`src/rtl/load_store_unit.sv`:
```
`default_nettype none
// ============================================================================
//  Module   : load_store_unit
//  Purpose  : Memory-access stage. Takes a decoded load/store type, the
//             effective byte address and rs2 store data, runs one data-memory
//             transaction on a req/ready/rvalid bus and returns the extended
//             load result. Holds the pipeline until the access completes.
//  Ports    : i_Clk, i_Reset            clock / async active-high reset
//             i_Valid, i_Load_Store_Type, i_Addr, i_Store_Data   request
//             o_Stall, o_Done, o_Load_Data, o_Misaligned, o_Bus_Error
//                                        pipeline-side status and result
//             o_Mem_Req, o_Mem_We, o_Mem_Addr, o_Mem_Byte_En, o_Mem_Wdata,
//             i_Mem_Ready, i_Mem_Rvalid, i_Mem_Rdata    data-memory bus
//  Revision : 1.0  initial release
// ============================================================================
module load_store_unit #(
    parameter int ADDR_WIDTH     = 32,
    parameter int TIMEOUT_CYCLES = 255,
    localparam int LS_SEL_WIDTH  = 3
) (
    input  logic                    i_Clk,
    input  logic                    i_Reset,
    input  logic                    i_Valid,
    input  logic [LS_SEL_WIDTH:0]   i_Load_Store_Type,
    input  logic [ADDR_WIDTH-1:0]   i_Addr,
    input  logic [31:0]             i_Store_Data,
    output logic                    o_Stall,
    output logic                    o_Done,
    output logic [31:0]             o_Load_Data,
    output logic                    o_Misaligned,
    output logic                    o_Bus_Error,
    output logic                    o_Mem_Req,
    output logic                    o_Mem_We,
    output logic [ADDR_WIDTH-1:0]   o_Mem_Addr,
    output logic [3:0]              o_Mem_Byte_En,
    output logic [31:0]             o_Mem_Wdata,
    input  logic                    i_Mem_Ready,
    input  logic                    i_Mem_Rvalid,
    input  logic [31:0]             i_Mem_Rdata
);

    // Load/store type codes (bit 3 marks a store).
    localparam logic [LS_SEL_WIDTH:0] c_LS_TYPE_NONE = 4'b0000;
    localparam logic [LS_SEL_WIDTH:0] c_LS_TYPE_LB   = 4'b0001;
    localparam logic [LS_SEL_WIDTH:0] c_LS_TYPE_LH   = 4'b0010;
    localparam logic [LS_SEL_WIDTH:0] c_LS_TYPE_LW   = 4'b0011;
    localparam logic [LS_SEL_WIDTH:0] c_LS_TYPE_LBU  = 4'b0101;
    localparam logic [LS_SEL_WIDTH:0] c_LS_TYPE_LHU  = 4'b0110;
    localparam logic [LS_SEL_WIDTH:0] c_LS_TYPE_SB   = 4'b1001;
    localparam logic [LS_SEL_WIDTH:0] c_LS_TYPE_SH   = 4'b1010;
    localparam logic [LS_SEL_WIDTH:0] c_LS_TYPE_SW   = 4'b1011;

    localparam logic [1:0] c_SIZE_B = 2'd0;
    localparam logic [1:0] c_SIZE_H = 2'd1;
    localparam logic [1:0] c_SIZE_W = 2'd2;

    localparam logic [1:0] c_ST_IDLE      = 2'd0;
    localparam logic [1:0] c_ST_REQ       = 2'd1;
    localparam logic [1:0] c_ST_WAIT_RESP = 2'd2;
    localparam logic [1:0] c_ST_DONE      = 2'd3;

    localparam logic [15:0] c_TIMEOUT_LAST = 16'(TIMEOUT_CYCLES - 1);

    logic [1:0]              r_state;
    logic [LS_SEL_WIDTH:0]   r_type;
    logic [1:0]              r_offset;
    logic [15:0]             r_timer;
    logic                    r_mem_req;
    logic                    r_mem_we;
    logic [ADDR_WIDTH-1:0]   r_mem_addr;
    logic [3:0]              r_mem_be;
    logic [31:0]             r_mem_wdata;
    logic [31:0]             r_load_data;
    logic                    r_misaligned;
    logic                    r_bus_error;

    logic                    w_is_load;
    logic                    w_is_store;
    logic [1:0]              w_size;
    logic                    w_request;
    logic                    w_misaligned;
    logic [3:0]              w_be;
    logic [31:0]             w_wdata;
    logic                    w_timeout;
    logic [7:0]              w_byte;
    logic [15:0]             w_half;
    logic [31:0]             w_load_ext;

    // ------------------------------------------------------------------
    // Request decode
    // ------------------------------------------------------------------
    always_comb begin
        w_is_load  = 1'b0;
        w_is_store = 1'b0;
        w_size     = c_SIZE_W;
        case (i_Load_Store_Type)
            c_LS_TYPE_LB, c_LS_TYPE_LBU: begin w_is_load  = 1'b1; w_size = c_SIZE_B; end
            c_LS_TYPE_LH, c_LS_TYPE_LHU: begin w_is_load  = 1'b1; w_size = c_SIZE_H; end
            c_LS_TYPE_LW:                begin w_is_load  = 1'b1; w_size = c_SIZE_W; end
            c_LS_TYPE_SB:                begin w_is_store = 1'b1; w_size = c_SIZE_B; end
            c_LS_TYPE_SH:                begin w_is_store = 1'b1; w_size = c_SIZE_H; end
            c_LS_TYPE_SW:                begin w_is_store = 1'b1; w_size = c_SIZE_W; end
            default:                     begin w_is_load  = 1'b0; w_is_store = 1'b0; end
        endcase
    end

    // Unrecognised codes (including NONE) are treated as no request.
    assign w_request    = i_Valid & (w_is_load | w_is_store);
    assign w_misaligned = ((w_size == c_SIZE_H) &  i_Addr[0]) |
                          ((w_size == c_SIZE_W) & (i_Addr[1:0] != 2'b00));

    // Lane strobes and replicated write data, so the memory can pick its
    // lane purely from the byte enables.
    always_comb begin
        w_be    = 4'b1111;
        w_wdata = 32'd0;
        if (w_is_store) begin
            case (w_size)
                c_SIZE_B: begin
                    w_be    = 4'b0001 << i_Addr[1:0];
                    w_wdata = {4{i_Store_Data[7:0]}};
                end
                c_SIZE_H: begin
                    w_be    = i_Addr[1] ? 4'b1100 : 4'b0011;
                    w_wdata = {2{i_Store_Data[15:0]}};
                end
                default: begin
                    w_be    = 4'b1111;
                    w_wdata = i_Store_Data;
                end
            endcase
        end
    end

    // ------------------------------------------------------------------
    // Load lane selection and extension
    // ------------------------------------------------------------------
    always_comb begin
        case (r_offset)
            2'd0:    w_byte = i_Mem_Rdata[7:0];
            2'd1:    w_byte = i_Mem_Rdata[15:8];
            2'd2:    w_byte = i_Mem_Rdata[23:16];
            default: w_byte = i_Mem_Rdata[31:24];
        endcase
        w_half = r_offset[1] ? i_Mem_Rdata[31:16] : i_Mem_Rdata[15:0];
        case (r_type)
            c_LS_TYPE_LB:  w_load_ext = {{24{w_byte[7]}}, w_byte};
            c_LS_TYPE_LBU: w_load_ext = {24'd0, w_byte};
            c_LS_TYPE_LH:  w_load_ext = {{16{w_half[15]}}, w_half};
            c_LS_TYPE_LHU: w_load_ext = {16'd0, w_half};
            default:       w_load_ext = i_Mem_Rdata;
        endcase
    end

    // The timer spans REQ and WAIT_RESP together. ">=" rather than "=="
    // keeps the budget honest when acceptance lands on the final cycle and
    // the timer has already moved past the limit while awaiting rvalid.
    assign w_timeout = (r_timer >= c_TIMEOUT_LAST);

    // ------------------------------------------------------------------
    // Control FSM
    // ------------------------------------------------------------------
    always_ff @(posedge i_Clk or posedge i_Reset) begin
        if (i_Reset) begin
            r_state      <= c_ST_IDLE;
            r_type       <= c_LS_TYPE_NONE;
            r_offset     <= 2'd0;
            r_timer      <= 16'd0;
            r_mem_req    <= 1'b0;
            r_mem_we     <= 1'b0;
            r_mem_addr   <= '0;
            r_mem_be     <= 4'd0;
            r_mem_wdata  <= 32'd0;
            r_load_data  <= 32'd0;
            r_misaligned <= 1'b0;
            r_bus_error  <= 1'b0;
        end else begin
            case (r_state)
                c_ST_IDLE: begin
                    if (w_request) begin
                        if (w_misaligned) begin
                            r_misaligned <= 1'b1;
                            r_load_data  <= 32'd0;
                            r_state      <= c_ST_DONE;
                        end else begin
                            r_type      <= i_Load_Store_Type;
                            r_offset    <= i_Addr[1:0];
                            r_mem_addr  <= {i_Addr[ADDR_WIDTH-1:2], 2'b00};
                            r_mem_be    <= w_be;
                            r_mem_wdata <= w_wdata;
                            r_mem_we    <= w_is_store;
                            r_mem_req   <= 1'b1;
                            r_timer     <= 16'd0;
                            r_state     <= c_ST_REQ;
                        end
                    end
                end
                c_ST_REQ: begin
                    r_timer <= r_timer + 16'd1;
                    if (i_Mem_Ready) begin
                        r_mem_req <= 1'b0;
                        if (r_mem_we) begin
                            r_load_data <= 32'd0;
                            r_state     <= c_ST_DONE;
                        end else begin
                            r_state <= c_ST_WAIT_RESP;
                        end
                    end else if (w_timeout) begin
                        r_mem_req   <= 1'b0;
                        r_bus_error <= 1'b1;
                        r_load_data <= 32'd0;
                        r_state     <= c_ST_DONE;
                    end
                end
                c_ST_WAIT_RESP: begin
                    r_timer <= r_timer + 16'd1;
                    if (i_Mem_Rvalid) begin
                        r_load_data <= w_load_ext;
                        r_state     <= c_ST_DONE;
                    end else if (w_timeout) begin
                        r_bus_error <= 1'b1;
                        r_load_data <= 32'd0;
                        r_state     <= c_ST_DONE;
                    end
                end
                default: begin
                    r_misaligned <= 1'b0;
                    r_bus_error  <= 1'b0;
                    r_state      <= c_ST_IDLE;
                end
            endcase
        end
    end

    // Stall is combinational so the first IDLE cycle of a request already
    // holds the PC; it drops in DONE so the instruction retires with o_Done.
    assign o_Stall = ~i_Reset &
                     (((r_state == c_ST_IDLE) & w_request) |
                      (r_state == c_ST_REQ) |
                      (r_state == c_ST_WAIT_RESP));

    assign o_Done        = (r_state == c_ST_DONE);
    assign o_Load_Data   = r_load_data;
    assign o_Misaligned  = r_misaligned;
    assign o_Bus_Error   = r_bus_error;
    assign o_Mem_Req     = r_mem_req;
    assign o_Mem_We      = r_mem_we;
    assign o_Mem_Addr    = r_mem_addr;
    assign o_Mem_Byte_En = r_mem_be;
    assign o_Mem_Wdata   = r_mem_wdata;

endmodule
`default_nettype wire

```
`config.mk`:
```
export PLATFORM = ihp-sg13g2
export DESIGN_NAME = load_store_unit
export DESIGN_NICKNAME = d
export VERILOG_FILES = /design/src/rtl/load_store_unit.sv
export SDC_FILE = /design/constraint.sdc
export NUM_CORES = 1
export LEC_CHECK = 0
export ABC_AREA = 0
export CAP_MARGIN = 10
export CELL_PAD_IN_SITES_DETAIL_PLACEMENT = 1
export CELL_PAD_IN_SITES_GLOBAL_PLACEMENT = 1
export CORE_ASPECT_RATIO = 0.7
export CORE_MARGIN = 20
export CORE_UTILIZATION = 40
export DETAILED_ROUTE_END_ITERATION = 16
export DONT_BUFFER_PORTS = 1
export GPL_ROUTABILITY_DRIVEN = 0
export PLACE_DENSITY = 0.81
export SLEW_MARGIN = 20
export SYNTH_ARGS = -nofsm -noshare
export SYNTH_HDL_FRONTEND = slang
export SYNTH_SLANG_ARGS = --single-unit
```
`constraint.sdc`:
```
create_clock -name i_Clk -period 2.8 [get_ports i_Clk]
set_clock_uncertainty 0.05 [all_clocks]
set_input_delay 0.56 -clock i_Clk [delete_from_list [all_inputs] [get_ports i_Clk]]
set_output_delay 0.56 -clock i_Clk [all_outputs]
set_load 0.005 [all_outputs]
```
# == Word level (Yosys, flattened, before mapping) ==
# Cells that the tools add are included.
# totals
latch_bits,0
inputBits,105
ff_bits,126
wordCells,112
romBits,0
mem_bits_rw,0
memories,0
# classes
reduce_logical,18
multipliers,0
addsub,1
n_shift,1
div_mod_pow,0
eq_ne,26
mux,40
bitwise_logic,13
n_lt_le_gt_ge,1
# op_table
cell,count
2-to-1 mux 32 bit,7
one-hot mux 32 bit (4 select lines),1
one-hot mux 32 bit (3 select lines),1
one-hot mux 32 bit (2 select lines),1
2-to-1 mux 16 bit,3
one-hot mux 16 bit (2 select lines),1
one-hot mux 8 bit (3 select lines),1
"adder 16 x 1 -> 16 bit, second input constant",1
"equality test 4 x 3 -> 1 bit, second input constant",4
">= comparator 16 x 8 -> 1 bit, second input constant",1
"equality test 4 x 2 -> 1 bit, second input constant",3
"equality test 4 bit, second input constant",3
2-to-1 mux 1 bit,12
AND reduction 3 bit,4
2-to-1 mux 2 bit,5
"!= test 2 bit, second input constant",5
OR reduction 3 bit,3
"equality test 2 bit, second input constant",4
"equality test 4 x 1 -> 1 bit, second input constant",2
2-to-1 mux 4 bit,2
one-hot mux 4 bit (2 select lines),1
AND reduction 4 bit,2
"equality test 2 x 1 -> 1 bit, second input constant",3
zero test 2 bit,3
other kinds (13),27

# == Longest topological paths before layout ==
# Gate-level depths: netlist of run 1.
# logic_depth
word_depth,9
mapped_depth,10

# == Least setup slack after synthesis of run 1 ==
# OpenSTA, ideal clock, no wires.
# synth_path
path_type,input port to flip-flop
from,in i_Load_Store_Type[1]
to,reg r_mem_wdata[31] (netlist: o_Mem_Wdata[31])
t_arrival_ps,1541
setup_time_ps,128
slack_ps,1081
path_stages,10
required_time_ps,2622
path_cell_list,buf_8 or2_2 nand4_1 buf_4 a221oi_1 buf_2 nand3_1 buf_4 buf_8 o21ai_1
# synth_via
elab_chain_cells,8
elab_cells_between_ends,27
cone_classes,eq/ne (10); mux (5); bitwise (6); reduce/logical (6)
# synth_lines
item,line,text
from (decl),24,"input logic [LS_SEL_WIDTH:0] i_Load_Store_Type,"
"equality test 4 bit, or another cell as far along",96,case (i_Load_Store_Type)
OR reduction 3 bit (no line),n/a,
one-hot mux 2 bit (2 select lines),96,
equality test 2 x 1 -> 1 bit or equality test 2 bit (tied branches),"109, 118, 110",
AND 1 bit (on tied branches),"109, 110",
OR 1 bit,109,assign w_misaligned = ((w_size == c_SIZE_H) & i_Addr[0]) |
inverter 1 bit (no line),n/a,
AND reduction 3 bit (no line),n/a,
to (signal assigned),190,r_mem_wdata <= w_wdata;
to (decl),72,logic [31:0] r_mem_wdata;
# Several ways; a longest one is shown, not always the timed one.
# A chain may end at the register's enable or synchronous reset.

# == Worst setup path after layout of run 1 ==
# layout_path
from,reg r_state[0]
to,out o_Stall
# layout_via
elab_chain_cells,5
elab_cells_between_ends,7
cone_classes,eq/ne (2); bitwise (4); reduce/logical (1)
# layout_lines
item,line,text
from (decl),64,logic [1:0] r_state;
from (signal assigned),165,r_state <= c_ST_IDLE;
from (signal assigned),184,r_state <= c_ST_DONE;
from (signal assigned),194,r_state <= c_ST_REQ;
zero test 2 bit,238,(((r_state == c_ST_IDLE) & w_request) |
AND 1 bit,238,
OR 1 bit,238,
OR 1 bit *,239,(r_state == c_ST_REQ) |
AND 1 bit *,237,assign o_Stall = ~i_Reset &
to (decl),27,"output logic o_Stall,"
# Every way passes the cells marked *; elsewhere a longest branch is shown, timed or not.

==> results of run 1 <==
-- cell families (layout without fill, tap and decap cells) --
kind of cell              Yosys count  count (layout)  synth area share [%]
xor gates and xnor gates            4               4                 0.497
DFF                               126             126                  52.9
muxes                              53              53                  8.41
buffers and inverters             106             165                  6.82
and+or+nand+nor                   186             186                  14.3
AOI/OAI and AO/OA                 183             183                  17.1
other                               1               2                0.0621
-- sequential cells by signal (all words and copies together), names as in the netlist, 2 cells and up --
signal and count:
o_Load_Data 32, o_Mem_Addr 30, o_Mem_Byte_En 4, o_Mem_Wdata 32, r_offset 2, r_state 2, r_timer 16, r_type 4
-- metrics by stage --
step	area [sq um]	utilization (%)	setup WS, ns	total power [mW]	instances
after floorplan	11700	-	0.878	4.88	660
after global placement	11600	40.8	0.546	5.27	668
after detailed placement	11600	40.8	0.416	5.39	668
after CTS	13200	46.1	0.604	7.78	719
after global routing	13200	46.1	0.489	8.09	719
final	13200	46.1	0.621	7.73	719
-- placed cells by master (no fill, tap or decap), types with 2 or more instances in the layout --
| cell | n |
|---|---|
| a21o_1 | 60 |
| a21oi_1 | 24 |
| a221oi_1 | 15 |
| a22oi_1 | 21 |
| and2_1 | 26 |
| and3_1 | 4 |
| and4_1 | 3 |
| buf_1 | 60 |
| buf_16 | 16 |
| buf_2 | 2 |
| buf_8 | 33 |
| dfrbpq_1 | 126 |
| inv_1 | 52 |
| mux2_1 | 52 |
| nand2_1 | 31 |
| nand2b_1 | 27 |
| nand3_1 | 33 |
| nand3b_1 | 2 |
| nand4_1 | 7 |
| nor2_1 | 14 |
| nor2b_1 | 25 |
| nor3_1 | 6 |
| nor4_1 | 3 |
| o21ai_1 | 63 |
| or2_1 | 3 |
| tielo | 2 |
| xnor2_1 | 3 |
-- cells in the mapped netlist (all sizes together) --
library cell	n
a21oi	24
and3	4
nor2b	25
mux4	1
a22oi	21
xor2	1
a221oi	15
nand3	33
o21ai	63
inv	51
and2	26
tielo	1
nor2	14
mux2	52
nand4	7
and4	3
dfrbpq	126
nor4	3
nor3	6
xnor2	3
a21o	60
nand2	32
or2	4
nand3b	2
nand2b	27
buf	55
-- cell type report --
| type | count | area share, % |
|---|---|---|
| Clock buffer | 49 | 11.4 |
| Multi-Input combinational cell | 426 | 35.8 |
| Inverter | 51 | 2.12 |
| Clock inverter | 2 | 0.0828 |
| Sequential cell | 126 | 46.9 |
| Tie cell | 2 | 0.110 |
| Timing Repair Buffer | 63 | 3.56 |
-- power groups by stage --
stage / sequential [mW] / combinational [mW] / clock (mW)
after floorplan: 3.74 / 1.14 / 0
after global placement: 3.98 / 1.30 / 0
after detailed placement: 4.00 / 1.39 / 0
after CTS: 3.99 / 1.41 / 2.38
after global routing: 4.04 / 1.57 / 2.48
final: 3.96 / 1.41 / 2.36
-- metal layers --
layer / part of all wire (%) / up-vias / global-route usage (%)
Metal3: 40 / 140 / 12.5
Metal2: 56 / 2608 / 22.8
Metal4: 3.1 / 0 / 0.293
Metal1: - / 2512 / -
Metal5: 0 / - / 0
-- worst max-delay path, cell delays in order, from the launching register on --
cell and delay [ns]:
dfrbpq_1 0.23, buf_1 0.19, buf_1 0.20, nand2_1 0.25, inv_1 0.22, nor3_1 0.11
-- how the worst max path moves through the flow --
stage / cells after the start / to / slack (ns)
4_1_cts: 5 / o_Stall / 0.60
3_5_place_dp: 8 / o_Mem_Addr[26] / 0.42
6_report: 5 / o_Stall / 0.62
5_1_grt: 5 / o_Stall / 0.49
3_3_place_gp: 8 / o_Mem_Addr[27] / 0.55
2_1_floorplan: 1 / o_Bus_Error / 0.88
==> impl_metrics.toml, run 1 <==
[power_and_ir_drop]
p_int_mw = 5.81
switchingPower_mw = 1.92
vdd.ir_drop.worst_mv = 23.9
p_clk_share_pct = 30.5
p_seq_share_pct = 51.2
p_per_area_nw_per_um2 = 588
p_leak_nw = 982
switching_share_pct = 24.8
combPwrFrac_pct = 18.3

[routing]
vias_per_cell = 7.32
ant_nets = 0
metal2_length_mm = 16.7
drt_pass1_iterations = 5
dr_wl_metal3_mm = 12.0
drc = 0
wirelength_mm = 29.6
drtIter0Drc = 309
wl_per_cell_um = 41.1
wl_metal4_um = 904
route.vias.total = 5260

[timing]
hold_viol_final = 0
period_share_pct = 77.8
worst_pin_slew_ns = 0.500
whs_ns = 0.260
drv_fanout = 1
drv_slew = 0
fmax_mhz = 459
timing.slew.headroom_pct = 80.0
setup_viol = 0
tns_ns = 0
rsz0062_at_grt = "false"
fin_crit_ns = 2.18

[clock_tree]
cts_root_buf = "buf_8"
cts_sinks = 126
path_clk_slew_ns = 0.02
cts_made_buffers = 49
clk_latency_ns = 0.36
hold_buffers = 0
cts_resized = 0
cts_buffer_depth = 3
cts_post_setup_buffers_inserted = 0
cts_tree = "built"
h-tree-depth = 5

[setup_path]
ff2ff_path_depth = 7
crit_path_end_kind = "primary output"
arrival_ns = 1.57
cp_data_required_time_ns = 2.19
cp-start-kind = "flop"
timing.reg2reg.setup_slack_ns = 0.97
rr_endpoint = "r_timer[4]"
r2r_start = "r_state[0]"
critPathMaxFanout = 8
crit_type = "reg2out"
cp-startpoint = "r_state[0]"

[finish]
regArea_sq_um = 6170
diodes = 0
multi_input_area_sq_um = 4700
fill_cells = 1857
nets = 824
area_delta_synth_final_pct = 12.6
drive_above_1_share_pct = 7.65

[placement]
hpwl_mm = 23.6
port-buffer-count = 0

[yosys]
synthTopCellsByArea = "dfrbpq_1 53%, mux2_1 8.1%, a21o_1 6.5%"
yosysUniqueCellTypes = 31
synth_area_leader_cell = "dfrbpq_1"
ys_ff_latch = 126
avgSynthCellArea_sq_um = 17.7
synthCells = 659
seq_area_frac_synth_pct = 52.9
synth_area_sq_um = 11700
yosys_warnings = 1
synth_top_area_share_pct = 52.9

[grt]
grt-ovfl-total = 0
grt_pass1_wl_mm = 43.1
grt_max_degree = 17
gr-usage-all-layers_pct = 8.63
antenna_found_initial = 0
grt_pass1_vias = 5378

[floorplanning]
start_util_pct = 40.9
die_y_um = 183
die_x_um = 244
taps = 0
row_count = 37
dieArea_sq_um = 44700
core_sq_um = 28500
pin_count = 211

[worst_hold_path]
hold_start = "o_Mem_Wdata[8]"
hold_class = "reg2reg"
min_to = "o_Mem_Wdata[8]"
min_path_cells = 2

[outcome]
violations = "max-fanout violations"
status = "finished with violations"

[flow_run]
cap_violations = 0
No activity file was read; power rests on OpenSTA's default activity.
==> run 2: changes to the inputs <==
==> constraint.sdc (replaced) <==
create_clock -name i_Clk -period 2 [get_ports i_Clk]
set_clock_uncertainty 0.05 [all_clocks]
set_input_delay 0.4 -clock i_Clk [delete_from_list [all_inputs] [get_ports i_Clk]]
set_output_delay 0.4 -clock i_Clk [all_outputs]
set_load 0.005 [all_outputs]
==> run 2 against run 1 <==
The run still ends with max-fanout violations unresolved. Clock power rose by 40%. Setup slack got worse by 0.36 ns. Power rose by 40%. Non-clock buffer count rose by 6. Die area did not move. Wire length fell by 1.4%. First-iteration DRC count fell by 17%. Hold slack got worse by 0.17 ns. Combinational power rose by 39%. Final cell count rose by 0.83%. Critical endpoint unchanged. Largest cell class unchanged.
==> impl_metrics.toml, run 2 (synthesis results as in run 1) <==
[setup_path]
cp-start-kind = "flop"
crit_slowest_cell = "dfrbpq_1"
cp_cell_sequence = "buf_1, nand2_1, inv_1, nor3_1"
crit_type = "reg2out"
path_buf_inv = 2
cp_data_required_time_ns = 1.55
max_stage_delay_ns = 0.25
arrival_ns = 1.29
crit_cells = 4
timing.reg2reg.setup_slack_ns = 0.35
ff2ff_path_depth = 8
path_delay_family = "buffers and inverters"
rr_endpoint = "o_Load_Data[22]"
r2r_start = "r_state[0]"
crit_path_end_kind = "primary output"
critPathMaxFanout = 8

[timing]
drv_fanout = 1
rsz0062_at_grt = "false"
tns_ns = 0
timing.slew.headroom_pct = 82.3
worst_pin_slew_ns = 0.445
hold_viol_final = 0
fin_ws_ns = 0.257
drv_slew = 0
period_share_pct = 87.2
whs_ns = 0.0861
setup_viol = 0
fmax_mhz = 574
fin_crit_ns = 1.74

[power_and_ir_drop]
p_clk_share_pct = 30.6
switchingPower_mw = 2.66
combPwrFrac_pct = 18.1
finalPower_mw = 10.8
p_int_mw = 8.15
vdd.ir_drop.worst_mv = 14.6
p_leak_nw = 978
switching_share_pct = 24.6
p_seq_share_pct = 51.3
p_per_area_nw_per_um2 = 817

[outcome]
violations = "max-fanout violations"
status = "finished with violations"

[routing]
route.vias.total = 5188
dr_wl_metal3_mm = 12.4
wl_metal4_um = 549
drtIter0Drc = 255
wl_per_cell_um = 40.2
ant_nets = 0
vias_per_cell = 7.16
metal2_length_mm = 16.2
wirelength_mm = 29.1
drc = 0
drt_pass1_iterations = 4

[clock_tree]
path_clk_slew_ns = 0.02
clk_latency_ns = 0.37
cts_sinks = 126
h-tree-depth = 5
hold_buffers = 0
cts_resized = 0
cts_post_setup_buffers_inserted = 0
cts_root_buf = "buf_8"
cts_tree = "built"
cts_buffer_depth = 3
cts_made_buffers = 49

[finish]
postLayoutCoreUtil_pct = 46.3
layout_common_cells = "126 x dfrbpq_1, 64 x buf_1, 63 x o21ai_1"
diodes = 0
nets = 830
mostFrequentLayoutCell = "dfrbpq_1"
drive_above_1_share_pct = 7.86
area_delta_synth_final_pct = 13.2
fill_cells = 1850

[floorplanning]
core_sq_um = 28500
dieArea_sq_um = 44700
pin_count = 211
die_x_um = 244
taps = 0
start_util_pct = 40.9
die_y_um = 183
row_count = 37

[worst_hold_path]
hold_start = "i_Load_Store_Type[2]"
hold_class = "in2reg"
min_path_cells = 2
min_to = "r_type[2]"

[grt]
grt_pass1_vias = 5372
grt_pass1_wl_mm = 42.6
grt-ovfl-total = 0
grt_max_degree = 17
antenna_found_initial = 0
gr-usage-all-layers_pct = 8.51

[placement]
hpwl_mm = 23.7
preCtsSetupSlack_ns = 0.197
port-buffer-count = 0

[flow_run]
cap_violations = 0
-- run 2: cell count changes in the layout (fill, tap and decap cells not counted) --
cell / change
buf_1: +4
buf_8: +1
buf_4: +1
-- run 2: how the worst max path moves through the flow --
stage	startpoint	endpoint
2_1_floorplan	i_Reset	o_Bus_Error
3_3_place_gp	i_Load_Store_Type[1]	o_Load_Data[28]
3_5_place_dp	i_Load_Store_Type[1]	r_timer[12]
4_1_cts	r_state[0]	o_Stall
5_1_grt	r_state[0]	o_Stall
6_report	r_state[0]	o_Stall
-- run 2: layer usage --
metal	up-vias	global-route usage, %	part of all wire [%]
Metal4	0	0.127	1.9
Metal2	2563	21.6	55
Metal3	100	13.2	43
Metal5	-	0	0
Metal1	2525	-	-
-- run 2: area by class of cell --
type	instances	area, sq um	area share, %
flip-flops and latches	126	6170	46.7
tie cells	2	14.5	0.110
multi-input cells	426	4700	35.6
clock buffers	49	1500	11.4
inverters	51	279	2.11
repair buffers	69	535	4.05
clock inverters	2	10.9	0.0823
-- run 2: worst reg2reg max path, stage by stage (launching register included) --
cell,delay [ns]
dfrbpq_1,0.25
buf_1,0.19
nor2b_1,0.23
a22oi_1,0.12
nor3_1,0.15
a221oi_1,0.07
buf_2,0.16
buf_1,0.17
o21ai_1,0.12
-- run 2: through the flow --
stage          cell area [sq um]  instances
4_1_cts                    13200        725
3_3_place_gp               11700        674
5_1_grt                    13200        725
2_1_floorplan              11700        660
6_report                   13200        725
3_5_place_dp               11700        674
-- run 2: power by group through the flow --
stage	Sequential [mW]	Combinational (mW)	Clock, mW
floorplan	5.24	1.59	0
global placement	5.58	1.82	0
detailed placement	5.61	1.94	0
CTS	5.59	1.95	3.34
global route	5.66	2.18	3.47
finish	5.55	1.96	3.30
==> run 3: changes to the inputs <==
--- a/config.mk
+++ b/config.mk
@@ -11,11 +11,11 @@
 export CELL_PAD_IN_SITES_GLOBAL_PLACEMENT = 1
 export CORE_ASPECT_RATIO = 0.7
 export CORE_MARGIN = 20
-export CORE_UTILIZATION = 40
+export CORE_UTILIZATION = 44
 export DETAILED_ROUTE_END_ITERATION = 16
 export DONT_BUFFER_PORTS = 1
 export GPL_ROUTABILITY_DRIVEN = 0
-export PLACE_DENSITY = 0.81
+export PLACE_DENSITY = 0.87
 export SLEW_MARGIN = 20
 export SYNTH_ARGS = -nofsm -noshare
 export SYNTH_HDL_FRONTEND = slang
==> run 3 against run 2 <==
The run still ends with max-fanout violations unresolved. Design area is essentially flat. Non-clock buffer count grew 1. Maximum frequency shrank 5.0%. Global-route usage grew 0.84 points. First-iteration DRC count grew 16%. Hold slack gained 0.020 ns. Die area shrank 7.4%. Power grew 0.83%. Critical path depth is the same. Core utilization grew 5.1 points. Critical path type unchanged. Largest cell class unchanged. Highest routed layer is now Metal5.
==> impl_metrics.toml, run 3 (synthesis results as in run 1) <==
[outcome]
status = "finished with violations"
violations = "max-fanout violations"

[clock_tree]
cts_sinks = 126
hold_buffers = 0
cts_resized = 0
cts_buffer_depth = 3
cts_root_buf = "buf_8"
path_clk_slew_ns = 0.02
cts_made_buffers = 49
cts_post_setup_buffers_inserted = 0
h-tree-depth = 5
clk_latency_ns = 0.36
cts_tree = "built"

[floorplanning]
row_count = 35
taps = 0
core_sq_um = 25700
start_util_pct = 45.4
die_y_um = 176
die_x_um = 235
dieArea_sq_um = 41400
pin_count = 211

[setup_path]
r2r_start = "r_state[1]"
cp-start-kind = "flop"
cp_cell_sequence = "buf_1, nand2_1, inv_1, nor3_1"
crit_path_end_kind = "primary output"
critPathMaxFanout = 8
crit_slowest_cell = "dfrbpq_1"
max_stage_delay_ns = 0.27
rr_endpoint = "o_Mem_Wdata[5]"
crit_type = "reg2out"
arrival_ns = 1.39
path_buf_inv = 2
cp_data_required_time_ns = 1.55
timing.reg2reg.setup_slack_ns = 0.19
ff2ff_path_depth = 8
path_delay_family = "buffers and inverters"

[worst_hold_path]
min_to = "r_type[2]"
min_path_cells = 2
hold_start = "i_Load_Store_Type[2]"
hold_class = "in2reg"

[routing]
wl_per_cell_um = 41.0
vias_per_cell = 7.22
wirelength_mm = 29.8
ant_nets = 0
drc = 0
drtIter0Drc = 295
drt_pass1_iterations = 4
route.vias.total = 5244

[finish]
diodes = 0
fill_cells = 1625
layout_common_cells = "126 x dfrbpq_1, 63 x o21ai_1, 63 x buf_1"
nets = 831
drive_above_1_share_pct = 8.13
mostFrequentLayoutCell = "dfrbpq_1"
regArea_sq_um = 6170
multi_input_area_sq_um = 4700
area_delta_synth_final_pct = 13.3

[grt]
grt_pass1_wl_mm = 43.8
grt_pass1_vias = 5585
grt_max_degree = 17
antenna_found_initial = 0
grt-ovfl-total = 0
gr-usage-all-layers_pct = 9.36

[timing]
rsz0062_at_grt = "false"
hold_viol_final = 0
fin_crit_ns = 1.84
tns_ns = 0
setup_viol = 0
worst_pin_slew_ns = 0.460
drv_fanout = 1
period_share_pct = 91.8
fmax_mhz = 545
timing.slew.headroom_pct = 81.6
drv_slew = 0

[power_and_ir_drop]
p_clk_share_pct = 30.5
finalPower_mw = 10.9
p_leak_nw = 803
p_int_mw = 8.14
p_seq_share_pct = 50.9
p_per_area_nw_per_um2 = 824
switching_share_pct = 25.2
vdd.ir_drop.worst_mv = 7.28
combPwrFrac_pct = 18.6
switchingPower_mw = 2.75

[placement]
port-buffer-count = 0
hpwl_mm = 23.7

[flow_run]
cap_violations = 0
run 3: changes by cell type in the layout (fill, tap and decap cells not counted), sizes merged:
cell / before / now
buf: 118 / 119
run 3: worst max path at each step:
stage | startpoint | end | depth (start not counted)
finish | r_state[1] | o_Stall | 4
global route | r_state[1] | o_Stall | 4
CTS | r_state[1] | o_Stall | 4
detailed placement | i_Load_Store_Type[0] | o_Load_Data[21] | 7
global placement | i_Load_Store_Type[0] | o_Load_Data[28] | 7
floorplan | i_Reset | o_Bus_Error | 1
run 3: stage by stage:
step	hold WS [ns]	cells	utilization [%]	setup slack, ns	area (sq um)
after floorplan	0.220	660	-	0.238	11700
after global placement	0.257	675	45.6	0.0738	11700
after detailed placement	0.260	675	45.6	0.0586	11700
after CTS	0.0942	726	51.4	0.150	13200
after global routing	0.0839	726	51.4	0.0572	13200
final	0.106	726	51.4	0.164	13200
run 3: layout make-up:
type | instances | area share (%)
flip-flops and latches | 126 | 46.7
inverters | 51 | 2.11
multi-input cells | 426 | 35.5
repair buffers | 70 | 4.13
tie cells | 2 | 0.110
clock buffers | 49 | 11.4
clock inverters | 2 | 0.0823
run 3: routing by layer:
metal / wire length [um] / vias to the layer above / GRT usage [%]
Metal5: 20 / - / 0
Metal4: 657 / 4 / 0.224
Metal3: 12600 / 116 / 14.4
Metal2: 16500 / 2603 / 24.0
Metal1: - / 2521 / -
run 3: power groups by stage:
stage | clock [mW] | combinational (mW) | sequential [mW]
floorplan | 0 | 1.59 | 5.24
global placement | 0 | 1.84 | 5.56
detailed placement | 0 | 1.97 | 5.59
CTS | 3.34 | 2.00 | 5.57
finish | 3.32 | 2.03 | 5.54
global route | 3.46 | 2.25 | 5.64
